## config.mk

```make
export PLATFORM = ihp-sg13g2
export DESIGN_NAME = wb_arbiter
export DESIGN_NICKNAME = d
export VERILOG_FILES = /design/src/rtl/wb_arbiter.sv
export SDC_FILE = /design/constraint.sdc
export NUM_CORES = 1
export LEC_CHECK = 0
export ABC_AREA = 1
export BUFFER_PORTS_ARGS = -buffer_cell sg13g2_buf_2
export CAP_MARGIN = 20
export CORE_MARGIN = 24
export CORE_UTILIZATION = 49
export CTS_CLUSTER_SIZE = 4
export DETAILED_ROUTE_END_ITERATION = 8
export GPL_TIMING_DRIVEN = 1
export PLACE_DENSITY = 0.89
export REMOVE_ABC_BUFFERS = 1
export SLEW_MARGIN = 20
export SYNTH_ARGS = -nofsm -noshare
export SYNTH_HDL_FRONTEND = slang
export SYNTH_SLANG_ARGS = --single-unit
```

## constraint.sdc

```tcl
create_clock -name clk -period 1.3 [get_ports clk]
set_input_delay 0.065 -clock clk [delete_from_list [all_inputs] [get_ports clk]]
set_output_delay 0.065 -clock clk [all_outputs]
set_load 0.005 [all_outputs]
```

## src/rtl/wb_arbiter.sv

```systemverilog
// wb_arbiter: writeback scheduler for the integer register file.
// Arbitrates NSRC writeback sources onto the single register-file write
// port (one registered write per cycle) and tracks a busy scoreboard of
// destination registers so issue can stall on RAW/WAW hazards.
// Build option: define WB_ARB_RR_EN for round-robin arbitration; when it is
// undefined, fixed priority is used (lowest index wins, source 0 = ALU).
module wb_arbiter #(
  parameter int NSRC = 3,
  parameter int XLEN = 64
) (
  input  logic                 clk,
  input  logic                 rst_n,
  input  logic [NSRC-1:0]      src_valid,
  input  logic [5*NSRC-1:0]    src_rd,
  input  logic [XLEN*NSRC-1:0] src_data,
  output logic [NSRC-1:0]      src_ready,
  output logic                 rf_we,
  output logic [4:0]           rf_rd,
  output logic [XLEN-1:0]      rf_data,
  input  logic                 iss_valid,
  input  logic [4:0]           iss_rd,
  output logic                 iss_ready,
  input  logic [4:0]           chk_rs1,
  input  logic [4:0]           chk_rs2,
  output logic                 rs1_busy,
  output logic                 rs2_busy,
  input  logic                 flush
);

  localparam int PTR_W = (NSRC > 1) ? $clog2(NSRC) : 1;

  // Stage p0: grant and selected source
  logic [NSRC-1:0] gnt_p0;
  logic            xfer_p0;
  logic [4:0]      rd_p0;
  logic [XLEN-1:0] data_p0;

  // Stage p1: registered write port
  logic            vld_p1;
  logic [4:0]      rd_p1;
  logic [XLEN-1:0] data_p1;

  // Scoreboard; bit 0 is held at zero so x0 never reads busy
  logic [31:0]     busy_q;
  logic [31:0]     busy_d;
  logic            iss_fire;

`ifdef WB_ARB_RR_EN
  logic [PTR_W-1:0] ptr_q;
  logic [PTR_W-1:0] gnt_idx_p0;
  logic [PTR_W-1:0] cand_p0;
  logic             found_p0;

  // Round-robin: scan from the slot after the last winner and grant the first valid source.
  always_comb begin
    gnt_p0     = '0;
    gnt_idx_p0 = ptr_q;
    cand_p0    = ptr_q;
    found_p0   = 1'b0;
    for (int k = 1; k <= NSRC; k++) begin
      cand_p0 = PTR_W'((int'(ptr_q) + k) % NSRC);
      if (!found_p0 && src_valid[cand_p0]) begin
        gnt_p0[cand_p0] = 1'b1;
        gnt_idx_p0      = cand_p0;
        found_p0        = 1'b1;
      end
    end
  end

  // Pointer remembers the last granted source; it restarts so source 0 is searched first.
  always_ff @(posedge clk or negedge rst_n) begin
    if (!rst_n) begin
      ptr_q <= PTR_W'(NSRC - 1);
    end else if (xfer_p0) begin
      ptr_q <= gnt_idx_p0;
    end
  end
`else
  logic found_p0;

  // Fixed priority: the lowest-indexed valid source wins.
  always_comb begin
    gnt_p0   = '0;
    found_p0 = 1'b0;
    for (int i = 0; i < NSRC; i++) begin
      if (!found_p0 && src_valid[i]) begin
        gnt_p0[i] = 1'b1;
        found_p0  = 1'b1;
      end
    end
  end
`endif

  // The grant is only ever raised for a valid source, so any grant is a transfer.
  assign src_ready = gnt_p0;
  assign xfer_p0   = |gnt_p0;

  // Select the winning source's destination and result for the write stage.
  always_comb begin
    rd_p0   = '0;
    data_p0 = '0;
    for (int i = 0; i < NSRC; i++) begin
      if (gnt_p0[i]) begin
        rd_p0   = src_rd[5*i +: 5];
        data_p0 = src_data[XLEN*i +: XLEN];
      end
    end
  end

  // Stage p0 -> p1
  // Register the write port; x0 writebacks are consumed but never raise the enable.
  always_ff @(posedge clk or negedge rst_n) begin
    if (!rst_n) begin
      vld_p1  <= 1'b0;
      rd_p1   <= '0;
      data_p1 <= '0;
    end else if (xfer_p0) begin
      vld_p1  <= (rd_p0 != 5'd0);
      rd_p1   <= rd_p0;
      data_p1 <= data_p0;
    end else begin
      vld_p1  <= 1'b0;
    end
  end

  assign rf_we   = vld_p1;
  assign rf_rd   = rd_p1;
  assign rf_data = data_p1;

  assign iss_ready = ~busy_q[iss_rd];
  assign rs1_busy  = busy_q[chk_rs1];
  assign rs2_busy  = busy_q[chk_rs2];
  assign iss_fire  = iss_valid && iss_ready && (iss_rd != 5'd0);

  // Next scoreboard: commit clears, issue sets (set applied last so it wins), flush wipes all.
  always_comb begin
    busy_d = busy_q;
    if (vld_p1) begin
      busy_d[rd_p1] = 1'b0;
    end
    if (iss_fire) begin
      busy_d[iss_rd] = 1'b1;
    end
    if (flush) begin
      busy_d = '0;
    end
    busy_d[0] = 1'b0;
  end

  // Scoreboard register.
  always_ff @(posedge clk or negedge rst_n) begin
    if (!rst_n) begin
      busy_q <= '0;
    end else begin
      busy_q <= busy_d;
    end
  end

endmodule

```

==> PnR_summary.wiki, run 1 <==
{| class="wikitable"
! Metric !! Value
|-
| Final core utilization || slightly above 80%
|-
| Initial Utilization || between 50% and 60%
|-
| Nature of the critical path startpoint || flop
|-
| Highest attainable clock frequency || 0.685 GHz
|-
| Cells taking the most area after synthesis || dfrbpq_1 (45%), nand3_1 (11%), nand2_1 (10%), a22oi_1 (6.6%), o21ai_1 (5.6%)
|-
| Power per cell area || around 520 nW/um^2
|-
| Startpoint of the worst setup timing path || busy_q[10]
|-
| Final total negative setup slack || -1.81 ns
|-
| Finish-stage setup viols || 38
|-
| Clock slew seen by the registers of the worst setup and hold paths || approximately 0.03 ns
|-
| Initial antenna violation count || 0
|-
| Horizontal die dimension || 197 microns
|-
| Minimum setup slack in the final design || -0.160 ns
|-
| Overall via count from detail_route || 10200
|-
| R2R Path Start || busy_q[10]
|-
| Cell depth of the worst flop-to-flop path || 11
|-
| End of the worst register-to-register path || busy_q[25]
|-
| Failing checks || fanout limit, setup timing
|-
| Clock tree from TritonCTS || built
|-
| Wire length of the first global-routing pass || 75.1 mm
|-
| Start point of the worst min-delay path || src_data[178]
|-
| RSZ-0062 raised after global routing || true
|-
| Hold-critical path depth || 3
|-
| Number of nets still failing antenna checks after routing || 0
|-
| Number of max-fanout violations in the final report || 1
|-
| Level count of the clock H-tree || 4
|-
| Endpoint with the worst hold slack || rf_data[50]
|-
| Most common cell in the synthesized netlist || nand2_1
|-
| Number of placement rows || 38
|-
| Final global-route overflow total || 0
|-
| Cell area after synthesis || 10900 sq um
|-
| Number of iterations in the first detailed-routing pass || 7
|-
| Result of the run || complete, but fails checks
|-
| IR drop worst, VDD || 13500 uV
|-
| Area fraction of the dominant cell type after synthesis || 45.3%
|-
| Total clock buffers created by CTS || 17
|-
| Cell types with the highest counts after synthesis || nand2_1 (153), nand3_1 (134), dfrbpq_1 (101)
|-
| WL final || 59.3 mm
|-
| Antenna diode count || 0
|-
| Vertical extent of the die || around 200 microns
|-
| Fin nets || roughly 1600
|-
| Signed area change from the synthesized netlist to the final layout || 61.1%
|-
| Fin crit share || 112%
|-
| Slew @ Worst Pin || 0.330 ns
|-
| LEAKAGE || 461 nW
|-
| DRC violations left || 0
|-
| Std-Cell Core Area || 21400 sq um
|-
| Sequential-to-total area share from yosys stat || 45.3%
|-
| Clock insertion delay at the later pin of the skew report || 0.30 ns
|-
| Clock Path Buffers || 2
|-
| Top cell type by total area after synthesis || dfrbpq_1
|-
| Buffer cell driving the clock tree root || buf_8
|-
| Aggregate global-route resource usage || approximately 18%
|-
| Number of max-cap violations || 0
|-
| Final worst clock skew || between 0.008 and 0.009 ns
|-
| Count of endpoints failing hold in the final timing report || 0
|-
| Min Clock Period, post-route || approximately 1.5 ns
|-
| Post-Synthesis Cells || 784
|-
| Dominant synthesized flop cell || dfrbpq_1
|-
| Number of global-route vias before repair || a little over 9000
|-
| CP required || 1.45 ns
|-
| Critical path endpoint category || flop
|-
| Final estimated routing congestion in global placement || 0.690
|-
| Detailed router's first-iteration violation count || 1627
|-
| Worst EP arrival || 1.61 ns
|-
| Tap Count || 0
|-
| Kind of critical path || flop to flop
|-
| Detail-routed via count per cell || 7.63
|-
| Clock tree sinks || 101
|-
| Count of different cell masters after synthesis || 26
|-
| Proportion of layout cells with a drive suffix above 1 || 31.0%
|-
| HPWL after detailed placement || 31.3 mm
|-
| Slew Viols, Final || 0
|-
| Number of storage elements in the synthesis netlist || 101
|-
| Maximum number of pins on one net before global-route repair || 17
|-
| Die Footprint || 39000 sq um
|-
| Average wire length per cell after detail routing || 44.5 microns
|-
| Average cell area after synthesis || between 10 and 15 sq um
|-
| Maximum fanout count along the critical path || 8
|-
| Relative slew slack || 86.8%
|-
| Number of I/O port buffers || 304
|-
| Count of warnings emitted by yosys || 1
|-
| Internal reg-to-reg setup slack || -0.16 ns
|-
| HP Class || primary input to flop
|-
| Top-level port count || 305
|}
==> registers in the layout (all words and copies together) (netlist names) <==
name,cells
rf_data,64
busy_q,31
rf_rd,5
rf_we,1
==> layer usage <==
metal	wire, microns	part of all wire, %	track usage, %	up-vias
Metal3	25100	42	28.0	1430
Metal4	11200	19	4.02	179
Metal5	1310	2.2	0.386	-
Metal1	-	-	-	3899
Metal2	21600	36	40.0	4659
==> metrics by stage <==
step / cell area, sq um / std cells / setup WS, ns / hold slack (ns) / total power, mW
finish: 17600 / 1333 / -0.160 / 0.0187 / 9.18
global route: 17600 / 1333 / -0.230 / 0.00812 / 9.31
CTS: 17400 / 1322 / 0.00709 / 0.00274 / 8.73
detailed placement: 14300 / 1155 / -0.0582 / 0.240 / 5.58
global placement: 14300 / 1155 / 0.00557 / 0.235 / 5.55
floorplan: 10400 / 725 / -0.771 / 0.115 / 4.84
==> layout by cell type, fill, tap and decap left out, types with 4 or more instances in the layout <==
cell type        n
and2_1           4
dlygate4sd3_1  141
buf_16          18
nand3_1        134
inv_4            4
nor2b_1          6
dfrbpq_2         7
dfrbpq_1        94
nor2_2          15
a22oi_1         66
buf_1           99
a21oi_2         10
nor2_1          38
nand2_2         14
a21oi_1         55
buf_2          325
o21ai_1         68
inv_1           49
a221oi_1         7
nand2_1        150
buf_8           12
==> how the worst max path moves through the flow <==
stage	end	slack (ns)
4_1_cts	rs2_busy	0.007
3_3_place_gp	busy_q[4]	0.006
6_report	busy_q[25]	-0.16
3_5_place_dp	busy_q[20]	-0.06
5_1_grt	busy_q[25]	-0.23
2_1_floorplan	rf_we	-0.77
==> critical path: stages (launching register included) <==
cell	delay (ns)
dfrbpq_2	0.20
nand2_2	0.06
nand2_2	0.07
nor2_2	0.09
nor2_2	0.05
nor2_2	0.05
nand3_1	0.13
nor3_2	0.19
buf_8	0.14
buf_16	0.08
nand3_1	0.12
a21oi_2	0.15
==> cell type report <==
type | instances | area (sq um)
clock buffers | 17 | 749
clock inverters | 11 | 59.9
fillers | 599 | 3830
inverters | 45 | 283
multi-input cells | 579 | 5210
flip-flops and latches | 101 | 4960
repair buffers | 580 | 6350
==> what timing repair did <==
action | CTS | global route
endpoints found under the hold margin | 74 | 0
endpoints found under the setup margin | 1 | 90
hold buffers | 141 | 0
gates resized for setup | 5 | 30
setup buffers | 0 | 11
pin swaps | 5 | 10
==> kinds of logic after synthesis <==
logic type,after synthesis,synth area share (%)
simple gates,372,28.3
compound gates,207,18.7
buf+inv,104,7.74
flops,101,45.3
==> report_power, final <==
| group | switching [mW] | internal [mW] |
|---|---|---|
| combinational | 0.810 | 0.826 |
| clock | 1.11 | 1.87 |
| sequential | 0.146 | 4.42 |
No activity file was read; power rests on OpenSTA's default activity.
==> run 2, diff against run 1 <==
--- a/config.mk
+++ b/config.mk
@@ -5,11 +5,11 @@
 export SDC_FILE = /design/constraint.sdc
 export NUM_CORES = 1
 export LEC_CHECK = 0
-export ABC_AREA = 1
+export ABC_AREA = 0
 export BUFFER_PORTS_ARGS = -buffer_cell sg13g2_buf_2
 export CAP_MARGIN = 20
 export CORE_MARGIN = 24
-export CORE_UTILIZATION = 49
+export CORE_UTILIZATION = 50
 export CTS_CLUSTER_SIZE = 4
 export DETAILED_ROUTE_END_ITERATION = 8
 export GPL_TIMING_DRIVEN = 1
==> run 2 against run 1 <==
The run ends with fanout limit unresolved. Count of clock-buffer cells in the layout did not move. Synthesized area rose by 6.6%. Via count fell by 30%. Critical path depth fell by 6. Final cell count fell by 11%. Synthesized cell count rose by 0.64%. Register-to-register slack improved by 0.46 ns. Sequential share of layout area rose by 3.3 points. Setup slack improved by 0.22 ns.
==> PnR_summary.wiki, run 2 <==
{| class="wikitable"
! Metric !! Value
|-
| Result of the run || complete, but fails checks
|-
| Failing checks || fanout limit
|-
| Relative slew slack || 86.3% (-0.55 points)
|-
| Clock Path Buffers || 2 (unchanged)
|-
| Worst hold slack after final layout || 0.0138 ns (-0.00491 ns)
|-
| Clock tree sinks || 101 (unchanged)
|-
| LEAKAGE || 550 nW (+19%)
|-
| Sequential-to-total area share from yosys stat || 42.5% (-2.8 points)
|-
| Horizontal die dimension || 201 microns (+1.7%)
|-
| Number of flip-flops under the largest register name || 64 (unchanged)
|-
| Nature of the critical path startpoint || flop
|-
| Antenna diode count || 0 (unchanged)
|-
| Cell types with the highest counts after synthesis || o21ai_1 (264), dfrbpq_1 (101), nand2_1 (86)
|-
| Dominant synthesized flop cell || dfrbpq_1
|-
| Number of max-fanout violations in the final report || 1 (unchanged)
|-
| Final core utilization || 70.0% (-12 points)
|-
| RSZ-0062 raised after global routing || true
|-
| Highest attainable clock frequency || 0.806 GHz (+18%)
|-
| Cells taking the most area after synthesis || dfrbpq_1 (42%), o21ai_1 (21%), mux4_1 (6.5%), nand2b_1 (6.2%), nand2_1 (5.4%)
|-
| CP max stage delay || 0.21 ns (about the same)
|-
| Average wire length per cell after detail routing || 30.4 microns (-32%)
|-
| Filler cell count in the final layout || 1045 (+74%)
|-
| Clock slew seen by the registers of the worst setup and hold paths || 0.03 ns (about the same)
|-
| Std-Cell Core Area || 22500 sq um (+4.9%)
|-
| Area used by multi-input combinational logic || 5610 sq um (+7.7%)
|-
| Cell area after synthesis || 11700 sq um (+6.6%)
|-
| Clock insertion delay at the later pin of the skew report || 0.30 ns (about the same)
|-
| Die Footprint || 40300 sq um (+3.4%)
|-
| Tap Count || 0 (unchanged)
|-
| Clock tree from TritonCTS || built
|-
| Fin crit share || 95.4% (-17 points)
|-
| HPWL after detailed placement || 29.3 mm (-6.4%)
|-
| Family with the most delay on the worst path || multiplexers
|-
| Count of different cell masters after synthesis || 31 (+19%)
|-
| Hold-critical path depth || 5 (+2)
|-
| Worst path cell trace || mux4_1 -> mux2_1 -> a221oi_1 -> a21o_1 -> buf_2
|-
| HP Class || primary input to flop
|-
| CP required || 1.24 ns (-0.21 ns)
|-
| Detail-routed via count per cell || 6.04 (-21%)
|-
| Level count of the clock H-tree || 4 (unchanged)
|-
| Count of warnings emitted by yosys || 1 (unchanged)
|-
| Number of buffer and inverter instances along the worst setup path || 1 (-1)
|-
| Endpoint with the worst hold slack || rf_data[17]
|-
| Most common cell after layout, fill and taps aside || buf_2
|-
| Wire length of the first global-routing pass || 52.0 mm (-31%)
|-
| Cell type of the slowest stage on the worst timing path || mux4_1
|-
| Average cell area after synthesis || 14.8 sq um (+5.9%)
|-
| WL final || 35.9 mm (-39%)
|-
| Min Clock Period, post-route || 1.24 ns (-0.219 ns)
|-
| Slew @ Worst Pin || 0.344 ns (+0.0137 ns)
|-
| Signed area change from the synthesized netlist to the final layout || 35.2%
|-
| Area fraction of the dominant cell type after synthesis || 42.5% (-2.8 points)
|-
| Commonest non-fill, non-tap cells in the layout || buf_2 (316), o21ai_1 (264), dfrbpq_1 (91), nand2_1 (86), buf_1 (85)
|-
| Slew Viols, Final || 0 (unchanged)
|-
| Start point of the worst min-delay path || src_data[17]
|-
| Worst EP arrival || 1.18 ns (-0.43 ns)
|-
| Overall via count from detail_route || 7134 (-30%)
|-
| Final estimated routing congestion in global placement || 0.663 (-3.9%)
|-
| DRC violations left || 0 (unchanged)
|-
| End of the worst register-to-register path || busy_q[30]
|-
| Buffer cell driving the clock tree root || buf_8
|-
| Cell depth of the worst flop-to-flop path || 4 (-7)
|-
| Number of max-cap violations || 0 (unchanged)
|-
| Top cell type by total area after synthesis || dfrbpq_1
|-
| Final worst clock skew || 0.00441 ns (-0.00392 ns)
|-
| Power per cell area || 539 nW/um^2 (+3.5%)
|-
| Final global-route overflow total || 0 (unchanged)
|-
| Vertical extent of the die || 201 microns (+1.7%)
|-
| Number of global-route vias before repair || 7102 (-22%)
|-
| Total clock buffers created by CTS || 17 (unchanged)
|-
| Proportion of layout cells with a drive suffix above 1 || 30.2% (-0.75 points)
|-
| Count of endpoints failing hold in the final timing report || 0 (unchanged)
|-
| Most common cell in the synthesized netlist || o21ai_1
|-
| R2R Path Start || rf_we
|-
| Top-level port count || 305 (unchanged)
|-
| Critical path endpoint category || output pin
|-
| FF+latch area || 4970 sq um (+0.11%)
|-
| Kind of critical path || flop to output pin
|-
| Maximum fanout count along the critical path || 3 (-5)
|-
| Maximum number of pins on one net before global-route repair || 17 (unchanged)
|-
| Initial antenna violation count || 0 (unchanged)
|-
| Number of storage elements in the synthesis netlist || 101 (unchanged)
|-
| Post-Synthesis Cells || 789 (+0.64%)
|-
| Number of iterations in the first detailed-routing pass || 5 (-2)
|-
| Finish-stage setup viols || 0 (-100%)
|-
| Number of placement rows || 39 (+2.6%)
|-
| Initial Utilization || 51.8% (+0.82 points)
|-
| IR drop worst, VDD || 5770 uV (-57%)
|-
| Detailed router's first-iteration violation count || 439 (-73%)
|-
| Internal reg-to-reg setup slack || 0.30 ns (+0.46 ns)
|-
| Aggregate global-route resource usage || 11.7% (-6.0 points)
|-
| Number of I/O port buffers || 304 (unchanged)
|-
| Number of nets still failing antenna checks after routing || 0 (unchanged)
|-
| Fin nets || 1401 (-9.8%)
|}
[run 2: cell types whose count changed in the layout (fill, tap and decap cells not counted), moves of 28 or more]
cell / before / now
a21oi_1: 55 / 6
a22oi_1: 66 / 8
dlygate4sd3_1: 141 / 25
nand2_1: 150 / 86
nand2b_1: 1 / 80
nand3_1: 134 / 8
nor2_1: 38 / 9
nor2b_1: 6 / 34
o21ai_1: 68 / 264
[run 2: routing by layer]
layer   vias to the layer above  global-route usage [%]  wire [microns]  share of wire (%)
Metal3                      287                    19.9           17200                 48
Metal2                     3303                    27.4           17000                 47
Metal1                     3540                       -               -                  -
Metal5                        -                       0               9              0.025
Metal4                        4                   0.222            1760                4.9
[run 2: logic make-up (layout without fill, tap and decap cells)]
group | after synthesis | count (layout) | synth area share, %
buffers and inverters | 134 | 526 | 9.45
AND/OR/NAND/NOR | 244 | 244 | 18.2
multiplexers | 25 | 25 | 7.32
AO/OA/AOI/OAI | 285 | 285 | 22.5
flip-flops | 101 | 101 | 42.5
[run 2: tightest hold or removal path: stages]
cell and delay, ns:
buf_2 0.06, nand2_1 0.04, o21ai_1 0.05, o21ai_1 0.04
inv_1 0.03
[run 2: layout make-up]
cell class | count | area share (%)
Multi-Input combinational cell | 554 | 35.6
Clock inverter | 11 | 0.380
Clock buffer | 17 | 4.76
Timing Repair Buffer | 433 | 25.5
Inverter | 65 | 2.25
Sequential cell | 101 | 31.5
[run 2: worst max path at each step]
stage	endpoint	slack, ns	startpoint	cells past startpoint
global route	iss_ready	-0.03	busy_q[30]	5
finish	iss_ready	0.06	busy_q[30]	5
detailed placement	rf_data[19]	0.16	src_valid[1]	7
floorplan	rf_data[0]	-0.23	src_valid[1]	5
CTS	iss_ready	0.01	busy_q[29]	5
global placement	rf_data[57]	0.18	src_valid[1]	8
[run 2: where the power goes]
group          internal, mW  switching (mW)
combinational         0.625           0.619
clock                  1.87           0.885
sequential             4.41          0.0977
total                  6.90            1.60
[run 2: what timing repair did]
action                     CTS  global route
pin swaps                    0             2
hold buffers                25             0
hold endpoints to repair    25             0
setup endpoints to repair    1             2
gates resized for setup      3             7
setup buffers                1             5
[run 2: stage by stage]
stage,power [mW],TNS [ns],instances,setup WS (ns),cell area [sq um]
global placement,5.67,0,1122,0.178,14500
global route,8.77,-0.0449,1181,-0.0262,15800
finish,8.50,0,1181,0.0594,15800
CTS,8.52,0,1176,0.0102,15700
detailed placement,5.70,0,1122,0.155,14500
floorplan,4.93,-14.71,720,-0.230,10900
==> run 3, diff against run 2 <==
--- a/config.mk
+++ b/config.mk
@@ -15,6 +15,7 @@
 export GPL_TIMING_DRIVEN = 1
 export PLACE_DENSITY = 0.89
 export REMOVE_ABC_BUFFERS = 1
+export SETUP_SLACK_MARGIN = 0.4
 export SLEW_MARGIN = 20
 export SYNTH_ARGS = -nofsm -noshare
 export SYNTH_HDL_FRONTEND = slang
==> run 3 against run 2 <==
The flow still finishes with violations (fanout limit). Final area increased by 1.2%. Critical path depth unchanged. Combinational power about the same. Maximum frequency increased by 0.64%. Die area unchanged. Sequential cell count unchanged. Sequential power about the same. Wire length increased by 0.68%. Critical path type unchanged. Critical endpoint unchanged.
==> PnR_summary.wiki, run 3 (same netlist as run 2, synthesis figures left out) <==
{| class="wikitable"
! Metric !! Value
|-
| Result of the run || complete, but fails checks
|-
| Failing checks || fanout limit
|-
| Final core utilization || 70.9% (+0.87 points)
|-
| Initial Utilization || 51.8% (unchanged)
|-
| Number of global-route vias before repair || 7148 (+0.65%)
|-
| Maximum number of pins on one net before global-route repair || 17 (unchanged)
|-
| Initial antenna violation count || 0 (unchanged)
|-
| Global routing Metal4 resource utilization || 0.222% (unchanged)
|-
| Non-filler cells, final || 1193 (+1.0%)
|-
| Min Clock Period, post-route || 1.23 ns (-0.00789 ns)
|-
| WL final || 36.2 mm (+0.68%)
|-
| Instance count after placement with tap cells included || 1122 (unchanged)
|-
| Std-Cell Core Area || 22500 sq um (unchanged)
|-
| Clock group share of total power || 32.2% (-0.2 points)
|-
| Setup slack after placement || 0.155 ns (unchanged)
|-
| Final global-route overflow total || 0 (unchanged)
|-
| Top-level port count || 305 (unchanged)
|-
| LEAKAGE || 543 nW (-1.2%)
|-
| Final estimated routing congestion in global placement || 0.663 (unchanged)
|-
| Antenna diode count || 0 (unchanged)
|-
| Comb pwr share || 14.9% (+0.3 points)
|-
| Kind of critical path || flop to output pin
|-
| Buffer cell driving the clock tree root || buf_8
|-
| Maximum fanout count along the critical path || 3 (unchanged)
|-
| Number of nets still failing antenna checks after routing || 0 (unchanged)
|-
| Fin crit share || 94.8% (-0.61 points)
|-
| Horizontal die dimension || 201 microns (unchanged)
|-
| Signed area change from the synthesized netlist to the final layout || 36.9%
|-
| Proportion of layout cells with a drive suffix above 1 || 32.4% (+2.2 points)
|-
| Wire length of the first global-routing pass || 52.4 mm (+0.66%)
|-
| Clock Path Buffers || 2 (unchanged)
|-
| Critical path endpoint category || output pin
|-
| Nature of the critical path startpoint || flop
|-
| Fraction of power spent switching nets || 18.8% (about the same)
|-
| Power share of the sequential group || 52.9% (about the same)
|-
| Number of max-cap violations || 0 (unchanged)
|-
| Worst EP arrival || 1.17 ns (about the same)
|-
| Tap Count || 0 (unchanged)
|-
| HP Class || primary input to flop
|-
| Number of max-fanout violations in the final report || 1 (unchanged)
|-
| Total clock buffers created by CTS || 17 (unchanged)
|-
| Clock insertion delay at the later pin of the skew report || 0.29 ns (about the same)
|-
| Number of flip-flops under the largest register name || 64 (unchanged)
|-
| CP required || 1.24 ns (about the same)
|-
| Most common cell after layout, fill and taps aside || buf_2
|-
| Aggregate global-route resource usage || 11.7% (+0.071 points)
|-
| Metal3 usage in global routing || 20.0% (+0.069 points)
|-
| Overall via count from detail_route || 7210 (+1.1%)
|-
| Cell-internal power || 6.92 mW (+0.35%)
|-
| RSZ-0062 raised after global routing || true
|-
| Detailed router's first-iteration violation count || 465 (+5.9%)
|-
| Highest attainable clock frequency || 0.811 GHz (+0.64%)
|-
| HPWL after detailed placement || 29.3 mm (unchanged)
|-
| Clock slew seen by the registers of the worst setup and hold paths || 0.03 ns (about the same)
|-
| Commonest non-fill, non-tap cells in the layout || buf_2 (320), o21ai_1 (264), buf_1 (88), nand2_1 (84), nand2b_1 (78)
|-
| Relative slew slack || 88.3% (+2.0 points)
|-
| Worst hold slack after final layout || 0.0145 ns (+0.000722 ns)
|-
| Metal2 Track Usage GR || 27.6% (+0.23 points)
|-
| Die Footprint || 40300 sq um (unchanged)
|-
| Fin nets || 1413 (+0.86%)
|-
| Count of endpoints failing hold in the final timing report || 0 (unchanged)
|-
| Average wire length per cell after detail routing || 30.3 microns (-0.33%)
|-
| DRC violations left || 0 (unchanged)
|-
| Slew @ Worst Pin || 0.294 ns (-0.0503 ns)
|-
| Filler cell count in the final layout || 1023 (-2.1%)
|-
| IR drop worst, VDD || 5170 uV (-10%)
|-
| Number of placement rows || 39 (unchanged)
|-
| Vertical extent of the die || 201 microns (unchanged)
|-
| Final worst clock skew || 0.00198 ns (-0.00243 ns)
|-
| GR peak layer || Metal2
|-
| Clock tree sinks || 101 (unchanged)
|-
| Minimum setup slack in the final design || 0.0673 ns (+0.00789 ns)
|-
| Clock tree from TritonCTS || built
|-
| Finish-stage setup viols || 0 (unchanged)
|-
| Power per cell area || 535 nW/um^2 (-0.88%)
|-
| Number of iterations in the first detailed-routing pass || 4 (-1)
|-
| Slew Viols, Final || 0 (unchanged)
|-
| Net switching component of the power || 1.61 mW (+0.40%)
|-
| Level count of the clock H-tree || 4 (unchanged)
|-
| Detail-routed via count per cell || 6.04 (about the same)
|-
| Number of I/O port buffers || 304 (unchanged)
|-
| Total chip power || 8.53 mW (+0.35%)
|}
run 3: changes by cell type in the layout (fill, tap and decap cells not counted), moves of 2 or more:
cell,delta
nor2b_2,+2
buf_1,+3
buf_2,+4
dfrbpq_1,-14
nand2b_1,-2
nand2_2,+2
dfrbpq_2,+14
buf_4,+4
nor2b_1,-2
nand2_1,-2
nand2b_2,+2
run 3: stage by stage:
stage | setup TNS, ns | area, sq um
3_3_place_gp | 0 | 14500
2_1_floorplan | -14.71 | 10900
3_5_place_dp | 0 | 14500
5_1_grt | -0.0362 | 16000
6_report | 0 | 16000
4_1_cts | 0 | 15800
run 3: final timing paths:
check	startpoint	to	slack (ns)	cells after the start
worst max-delay path	busy_q[30]	iss_ready	0.07	5
worst min-delay path	src_data[17]	rf_data[17]	0.01	5
worst max register to register	busy_q[4]	busy_q[7]	0.38	5
worst min register to register	rf_data[60]	rf_data[60]	0.32	2
max in group asynchronous	rst_n	rf_rd[2]	0.80	3
min in group asynchronous	rst_n	rf_data[30]	0.16	2
run 3: routing by layer:
layer	share of wire, %	routed length [microns]
Metal2	48	17200
Metal3	48	17200
Metal4	4.7	1710
Metal5	0.0055	2
run 3: area by class of cell:
class / count / area, sq um / share of cell area (%)
repair buffers: 445 / 4160 / 26.1
inverters: 65 / 354 / 2.22
flip-flops and latches: 101 / 4990 / 31.3
clock buffers: 17 / 749 / 4.70
clock inverters: 11 / 59.9 / 0.375
multi-input cells: 554 / 5640 / 35.3
run 3: worst max-delay path, cell delays in order, from the launching register on:
cell,delay (ns)
dfrbpq_2,0.19
mux4_1,0.21
mux2_1,0.14
a221oi_1,0.16
a21o_1,0.11
buf_2,0.07
run 3: power groups by stage:
stage	Clock [mW]	Combinational [mW]	Sequential [mW]
2_1_floorplan	0	0.419	4.52
3_3_place_gp	0	1.14	4.53
3_5_place_dp	0	1.17	4.53
4_1_cts	2.79	1.23	4.51
5_1_grt	2.91	1.37	4.53
6_report	2.75	1.27	4.51
run 3: timing repair:
action / 4_1_cts / 5_1_grt
setup endpoints to repair: 30 / 40
setup buffers: 10 / 8
pin swaps: 7 / 7
hold endpoints to repair: 25 / 0
gates resized for setup: 20 / 19
hold buffers: 25 / 0
